===== src/rtl/mem_arb_pkg.sv =====
// Shared types and default widths for the operand/result memory port arbiter.
package mem_arb_pkg;

  localparam int ARB_ADDR_SIZE = 10;
  localparam int ARB_WORD_SIZE = 16;

  typedef enum logic [1:0] {OWN_NONE, OWN_HOST, OWN_ACC} owner_t;
  typedef enum logic {REQ_HOST, REQ_ACC} requester_t;

endpackage


===== src/rtl/rr_burst_pick.sv =====
// Round-robin owner/grant picker with a burst cap; grants are combinational from state and req.
// Latency 0 (grant in the request cycle); a losing requester simply keeps req high until granted.
module rr_burst_pick
  import mem_arb_pkg::*;
#(
  parameter int MAX_BURST = 8
) (
  input  logic clk,
  input  logic rst_n,
  input  logic host_req,
  input  logic acc_req,
  output logic host_gnt,
  output logic acc_gnt
);

  localparam int CNT_W = $clog2(MAX_BURST + 1);
  localparam logic [CNT_W-1:0] CNT_CAP = CNT_W'(MAX_BURST - 1);
  localparam logic [CNT_W-1:0] CNT_SAT = CNT_W'(MAX_BURST);

  owner_t           owner_q, owner_d;
  logic [CNT_W-1:0] burst_cnt_q, burst_cnt_d;
  requester_t       last_winner_q, last_winner_d;

  logic       own_req, oth_req, any_gnt;
  requester_t own_id, oth_id, winner;

  always_ff @(posedge clk or negedge rst_n) begin
    if (!rst_n) begin
      owner_q       <= OWN_NONE;
      burst_cnt_q   <= '0;
      last_winner_q <= REQ_ACC;
    end else begin
      owner_q       <= owner_d;
      burst_cnt_q   <= burst_cnt_d;
      last_winner_q <= last_winner_d;
    end
  end

  always_comb begin
    burst_cnt_d   = burst_cnt_q;
    last_winner_d = last_winner_q;
    any_gnt       = 1'b0;
    winner        = REQ_HOST;
    own_id        = (owner_q == OWN_ACC) ? REQ_ACC : REQ_HOST;
    oth_id        = (owner_q == OWN_ACC) ? REQ_HOST : REQ_ACC;
    own_req       = (owner_q == OWN_ACC) ? acc_req : host_req;
    oth_req       = (owner_q == OWN_ACC) ? host_req : acc_req;

    case (owner_q)
      OWN_NONE: begin
        burst_cnt_d = '0;
        if (host_req && acc_req) begin
          any_gnt = 1'b1;
          winner  = (last_winner_q == REQ_ACC) ? REQ_HOST : REQ_ACC;
        end else if (host_req) begin
          any_gnt = 1'b1;
          winner  = REQ_HOST;
        end else if (acc_req) begin
          any_gnt = 1'b1;
          winner  = REQ_ACC;
        end
      end
      OWN_HOST, OWN_ACC: begin
        if (!own_req && !oth_req) begin
          burst_cnt_d = '0;
        end else if (!oth_req) begin
          any_gnt = 1'b1;
          winner  = own_id;
          if (burst_cnt_q != CNT_SAT) burst_cnt_d = burst_cnt_q + 1'b1;
        end else if (!own_req || (burst_cnt_q >= CNT_CAP)) begin
          // Hand over once the owner has used its burst allowance.
          any_gnt     = 1'b1;
          winner      = oth_id;
          burst_cnt_d = '0;
        end else begin
          any_gnt     = 1'b1;
          winner      = own_id;
          burst_cnt_d = burst_cnt_q + 1'b1;
        end
      end
      default: burst_cnt_d = '0;
    endcase

    owner_d = OWN_NONE;
    if (any_gnt) begin
      owner_d       = (winner == REQ_ACC) ? OWN_ACC : OWN_HOST;
      last_winner_d = winner;
    end

    host_gnt = rst_n && any_gnt && (winner == REQ_HOST);
    acc_gnt  = rst_n && any_gnt && (winner == REQ_ACC);
  end

endmodule


===== src/rtl/mem_port_arbiter.sv =====
// Shares the memory write/read ports between host and acc (ARB_STALL_CNT_EN adds per-requester stall counters).
// Grant and write strobe are combinational in the request cycle; read data returns exactly one cycle after grant.
module mem_port_arbiter
  import mem_arb_pkg::*;
#(
  parameter int ADDR_SIZE = ARB_ADDR_SIZE,
  parameter int WORD_SIZE = ARB_WORD_SIZE,
  parameter int MAX_BURST = 8
) (
  input  logic                 clk,
  input  logic                 rst_n,
  input  logic                 host_req,
  input  logic                 host_we,
  input  logic [ADDR_SIZE-1:0] host_addr,
  input  logic [WORD_SIZE-1:0] host_wdata,
  output logic                 host_gnt,
  output logic                 host_rvalid,
  output logic [WORD_SIZE-1:0] host_rdata,
  input  logic                 acc_req,
  input  logic                 acc_we,
  input  logic [ADDR_SIZE-1:0] acc_addr,
  input  logic [WORD_SIZE-1:0] acc_wdata,
  output logic                 acc_gnt,
  output logic                 acc_rvalid,
  output logic [WORD_SIZE-1:0] acc_rdata,
  output logic [ADDR_SIZE-1:0] mem_w_addr,
  output logic [WORD_SIZE-1:0] mem_w_data,
  output logic                 mem_w_en,
  output logic [ADDR_SIZE-1:0] mem_r_addr,
  input  logic [WORD_SIZE-1:0] mem_r_data,
`ifdef ARB_STALL_CNT_EN
  input  logic                 stall_clr,
  output logic [15:0]          host_stall_cnt,
  output logic [15:0]          acc_stall_cnt,
`endif
  output logic                 busy
);

  logic                 any_gnt, win_we, rd_grant;
  logic [ADDR_SIZE-1:0] win_addr, r_addr_q, r_addr_d;
  logic [WORD_SIZE-1:0] win_wdata;
  logic [WORD_SIZE-1:0] host_rdata_q, host_rdata_d, acc_rdata_q, acc_rdata_d;
  logic                 rd_pend_q, rd_pend_d;
  requester_t           rd_who_q, rd_who_d;

  rr_burst_pick #(
    .MAX_BURST (MAX_BURST)
  ) u_pick (
    .clk      (clk),
    .rst_n    (rst_n),
    .host_req (host_req),
    .acc_req  (acc_req),
    .host_gnt (host_gnt),
    .acc_gnt  (acc_gnt)
  );

  always_comb begin
    any_gnt   = host_gnt | acc_gnt;
    win_we    = acc_gnt ? acc_we    : host_we;
    win_addr  = acc_gnt ? acc_addr  : host_addr;
    win_wdata = acc_gnt ? acc_wdata : host_wdata;

    mem_w_en   = any_gnt & win_we;
    mem_w_addr = mem_w_en ? win_addr  : '0;
    mem_w_data = mem_w_en ? win_wdata : '0;

    // Read address is held between grants; the memory ignores it then.
    rd_grant   = any_gnt & ~win_we;
    r_addr_d   = rd_grant ? win_addr : r_addr_q;
    mem_r_addr = r_addr_d;
    rd_pend_d  = rd_grant;
    rd_who_d   = acc_gnt ? REQ_ACC : REQ_HOST;

    host_rvalid  = rd_pend_q && (rd_who_q == REQ_HOST);
    acc_rvalid   = rd_pend_q && (rd_who_q == REQ_ACC);
    host_rdata_d = host_rvalid ? mem_r_data : host_rdata_q;
    acc_rdata_d  = acc_rvalid  ? mem_r_data : acc_rdata_q;
    host_rdata   = host_rdata_d;
    acc_rdata    = acc_rdata_d;

    busy = any_gnt | rd_pend_q;
  end

  always_ff @(posedge clk or negedge rst_n) begin
    if (!rst_n) begin
      r_addr_q     <= '0;
      rd_pend_q    <= 1'b0;
      rd_who_q     <= REQ_HOST;
      host_rdata_q <= '0;
      acc_rdata_q  <= '0;
    end else begin
      r_addr_q     <= r_addr_d;
      rd_pend_q    <= rd_pend_d;
      rd_who_q     <= rd_who_d;
      host_rdata_q <= host_rdata_d;
      acc_rdata_q  <= acc_rdata_d;
    end
  end

`ifdef ARB_STALL_CNT_EN
  logic [15:0] host_stall_cnt_q, host_stall_cnt_d, acc_stall_cnt_q, acc_stall_cnt_d;

  always_comb begin
    host_stall_cnt_d = host_stall_cnt_q;
    acc_stall_cnt_d  = acc_stall_cnt_q;
    if (stall_clr) begin
      host_stall_cnt_d = '0;
      acc_stall_cnt_d  = '0;
    end else begin
      if (host_req && !host_gnt && (host_stall_cnt_q != 16'hFFFF))
        host_stall_cnt_d = host_stall_cnt_q + 16'd1;
      if (acc_req && !acc_gnt && (acc_stall_cnt_q != 16'hFFFF))
        acc_stall_cnt_d = acc_stall_cnt_q + 16'd1;
    end
  end

  always_ff @(posedge clk or negedge rst_n) begin
    if (!rst_n) begin
      host_stall_cnt_q <= '0;
      acc_stall_cnt_q  <= '0;
    end else begin
      host_stall_cnt_q <= host_stall_cnt_d;
      acc_stall_cnt_q  <= acc_stall_cnt_d;
    end
  end

  assign host_stall_cnt = host_stall_cnt_q;
  assign acc_stall_cnt  = acc_stall_cnt_q;
`endif

endmodule


===== config.mk =====
export PLATFORM = asap7
export DESIGN_NAME = mem_port_arbiter
export DESIGN_NICKNAME = d
export VERILOG_FILES = /design/src/rtl/mem_arb_pkg.sv /design/src/rtl/rr_burst_pick.sv /design/src/rtl/mem_port_arbiter.sv
export SDC_FILE = /design/constraint.sdc
export NUM_CORES = 1
export LEC_CHECK = 0
export BUFFER_PORTS_ARGS = -buffer_cell BUFx2_ASAP7_75t_R
export CORE_MARGIN = 1
export CORE_UTILIZATION = 40
export CORNER = TC
export DETAILED_ROUTE_END_ITERATION = 6
export GPL_TIMING_DRIVEN = 0
export PLACE_DENSITY = 0.68
export SYNTH_ARGS = -nofsm -noshare
export SYNTH_HDL_FRONTEND = slang
export SYNTH_HIERARCHICAL = 1
export SYNTH_MINIMUM_KEEP_SIZE = 0
export SYNTH_SLANG_ARGS = --single-unit

===== constraint.sdc =====
# times in ps, capacitances in fF
create_clock -name clk -period 890 [get_ports clk]
set_input_delay 178 -clock clk [delete_from_list [all_inputs] [get_ports clk]]
set_output_delay 178 -clock clk [all_outputs]
set_load 1 [all_outputs]

==> key figures <==
Run status
  – Status: complete, no violations

Synthesis
  – Largest family of logic cells by synthesized area: compound AO/OA/AOI/OAI gates
  – Mapped Cells: ~350
  – Post-synthesis xor/xnor area fraction: less than 1%
  – Adder-cell share of the synthesized area: 0%
  – Post-synthesis cell type count: 32
  – Mapped cell area: 46.5 um^2
  – Synthesized flop and latch total: 51
  – Yosys warnings: 33
  – Sequential area share after synthesis: between 40% and 50%
  – Post-synthesis simple-gate area fraction: 23.5%
  – Syn Area/Cell: between 0.1 and 0.15 um^2
  – Compound-Gate Fraction of Synth Area: 25.3%

STA
  – Peak Freq: ~1400 MHz
  – Final setup vio count: 0
  – Final slew viol count: 0
  – Final Hold Violating Endpoints: 0
  – Relative slew margins: around 25%
  – Post-Route Setup TNS: 0 ps
  – Fin crit period: a little over 700 ps
  – Crit share post-route: between 80% and 90%
  – Clk_skew: a little under 4 ps
  – RSZ-0062 raised after global routing: false
  – Slew @ Worst Pin: between 200 and 250 ps

Floorplanning
  – Core area: roughly 110 um^2
  – I/O Pins: between 100 and 150
  – DIE AREA: 163 um^2
  – Horiz. Die Dim: 12.8 um
  – Site Rows: 39
  – Die Ht: roughly 13 um
  – Starting density of the core: 41.1%

Worst setup path
  – Max FO, Critical Path: 53
  – Worst EP required: about 710 ps
  – Crit path launch type: input port
  – Worst r2r src: u_pick/burst_cnt_q[0]
  – Reg2reg path depth: 8
  – Critical path capture point type: output pin
  – Arr. time, crit path: ~540 ps
  – R2R Path End: r_addr_q[7]
  – Type of the worst setup path: input port to output pin
  – R2R setup slack: slightly below 500 ps

Power and ir drop
  – Total power: 264 uW
  – Clock power share: 14.3%
  – Seq pwr share: 40.9%
  – Max VDD drop: roughly 2.2 mV
  – Static Leak: approximately 0.049 uW
  – Pint: between 150 and 200 uW
  – Sw Pwr: approximately 85 uW
  – Sw Share: around 32%
  – Logic pwr share: about 45%
  – Power Density: 4220 nW/um^2

Cells and area
  – Number of fill cells in the layout: around 650
  – Antenna diode count: 0
  – Net count, final: around 620
  – Share of cells above drive strength 1: between 50 and 60%
  – Area grow syn2layout: 34.4%
  – Final instance area: 62.5 um^2

Route
  – Residual DRC: 0
  – DRT Pass-1 Iters: 2
  – Drt wl/cell: about 1.8 um
  – Initial drt markers: between 70 and 80
  – DR vias/cell: roughly 6.4
  – Vias: roughly 4000
  – Antenna-violating nets left: 0
  – Final wirelength: approximately 1.1 mm

Clock network
  – Skew-Pair Late Insertion Delay: just under 60 ps
  – Worst-path clk slew: approximately 29 ps
  – Setup Buffers After CTS: 0
  – Resized cells post-CTS: 0
  – CTS Hold Bufs: 0
  – CTS max path bufs: 2
  – CTS tree: done
  – Clk sinks: 51
  – CTS Buf Count: 5
  – Clk root buf: BUFx4
  – CTS H-tree depth: 2

Placement
  – Hpwl dp: ~920 um
  – Post-DP Area: around 60 um^2
  – Gpl congestion: between 0.5 and 0.6
  – IO Port Bufs: between 100 and 150

Global routing
  – Total GRT Usage: 8.32%
  – Total congestion overflow: 0
  – Vias in the first global route: between 3000 and 4000
  – Pin count of the biggest net entering global routing: 54
  – First-pass GRT wire length: roughly 1.8 mm

Hold path
  – Hold WC Path Type: flip-flop to flip-flop
  – Hold depth: 1
  – Min-Delay Startpoint: r_addr_q[1]
  – Min-Delay Endpoint: r_addr_q[1]

Job
  – # Max-Cap Violations: 0
through the flow:
stage	util, %	cells	hold WS (ps)	worst slack, ps
4_1_cts	55.2	627	64.7	175
3_3_place_gp	54.5	619	64.7	177
3_5_place_dp	54.5	619	64.6	176
2_1_floorplan	-	394	66.2	326
6_report	55.2	627	64.4	171
5_1_grt	55.2	627	67.3	152
cell usage after synthesis:
master | count | area, um^2
AO21x2 | 1 | 0.102
OA31x2 | 1 | 0.219
AND4x1 | 1 | 0.102
OR2x2 | 4 | 0.350
NOR2x1 | 11 | 0.962
OAI21x1 | 2 | 0.233
NAND2x1 | 19 | 1.66
OR3x1 | 22 | 1.92
INVx2 | 1 | 0.0583
OA211x2 | 11 | 1.28
BUFx4f | 1 | 0.117
INVx1 | 38 | 1.66
AOI211x1 | 10 | 1.75
XOR2x2 | 1 | 0.160
BUFx2 | 13 | 0.948
TIEHIx1 | 2 | 0.0875
BUFx6f | 8 | 1.17
AOI221x1 | 1 | 0.204
AND2x2 | 56 | 4.90
OR2x4 | 1 | 0.117
OA21x2 | 33 | 3.37
OR4x2 | 1 | 0.117
AO33x2 | 10 | 1.46
AO22x1 | 1 | 0.131
BUFx3 | 3 | 0.262
OR4x1 | 1 | 0.102
AND2x4 | 1 | 0.146
AOI21x1 | 1 | 0.117
AND5x1 | 1 | 0.117
AND3x1 | 5 | 0.437
DFFASRHQNx1 | 51 | 19.3
AO21x1 | 33 | 2.89
worst max-delay path: stages:
cell and delay [ps]:
BUFx2 96, AND5x1 93, BUFx2 46, NOR2x1 17, AO33x2 40, AOI211x1 22, BUFx2 27
how the worst max path moves through the flow:
stage	start	slack, ps	endpoint
floorplan	host_req	326	mem_r_addr[6]
global placement	rst_n	177	mem_r_addr[7]
detailed placement	rst_n	176	mem_r_addr[7]
CTS	rst_n	175	mem_r_addr[7]
global route	rst_n	152	mem_r_addr[7]
finish	rst_n	171	mem_r_addr[7]
cells by family (layout without fill, tap and decap cells):
logic type | Yosys count | in the layout
xor gates and xnor gates | 1 | 1
buffers and inverters | 64 | 219
and+or+nand+nor | 123 | 123
DFF | 51 | 51
other | 2 | 51
AOI/OAI and AO/OA | 104 | 104
cell usage in the layout, fill, tap and decap left out, types with 2 or more instances in the layout:
cell,synthesis,layout
AO33x2,10,10
AND3x1,5,5
AND2x2,56,56
OR2x2,4,4
AO21x1,33,33
NAND2x1,19,19
NOR2x1,11,11
AOI211x1,10,10
DFFASRHQNx1,51,51
OA21x2,33,33
TIEHIx1,2,51
OA211x2,11,11
BUFx3,3,3
BUFx2,13,160
BUFx4,0,5
BUFx6f,8,8
OAI21x1,2,2
INVx1,38,38
OR3x1,22,22
final cells by class:
| cell class | count | area (um^2) | area share (%) |
|---|---|---|---|
| Timing Repair Buffer | 147 | 10.7 | 17.1 |
| Tie cell | 51 | 2.23 | 3.57 |
| Buffer | 25 | 2.49 | 3.99 |
| Multi-Input combinational cell | 228 | 22.8 | 36.6 |
| Clock inverter | 2 | 0.190 | 0.303 |
| Clock buffer | 6 | 0.685 | 1.10 |
| Inverter | 39 | 1.72 | 2.75 |
| Tap cell | 78 | 2.27 | 3.64 |
| Sequential cell | 51 | 19.3 | 30.9 |
registers in the layout, summed over array words and instances, names as in the netlist:
name / flops
rd_who_q: 1
u_pick/owner_q: 2
host_rdata_q: 16
u_pick/last_winner_q: 1
u_pick/burst_cnt_q: 4
r_addr_q: 10
rd_pend_q: 1
acc_rdata_q: 16
layer usage:
| metal | vias up | track usage, % | wire (um) |
|---|---|---|---|
| M4 | 116 | 2.45 | 98 |
| M1 | 1518 | - | - |
| M6 | 0 | 0 | 0 |
| M7 | - | 0 | 0 |
| M3 | 281 | 17.1 | 557 |
| M5 | 0 | 3.81 | 93 |
| M2 | 2119 | 17.5 | 387 |
power groups by stage:
stage,combinational (uW),clock [uW],sequential [uW]
final,118,37.6,108
after global routing,125,39.8,109
after CTS,119,37.8,108
after detailed placement,119,0,110
after global placement,118,0,110
after floorplan,74.8,0,109
Power figures use the tool's default switching activity.
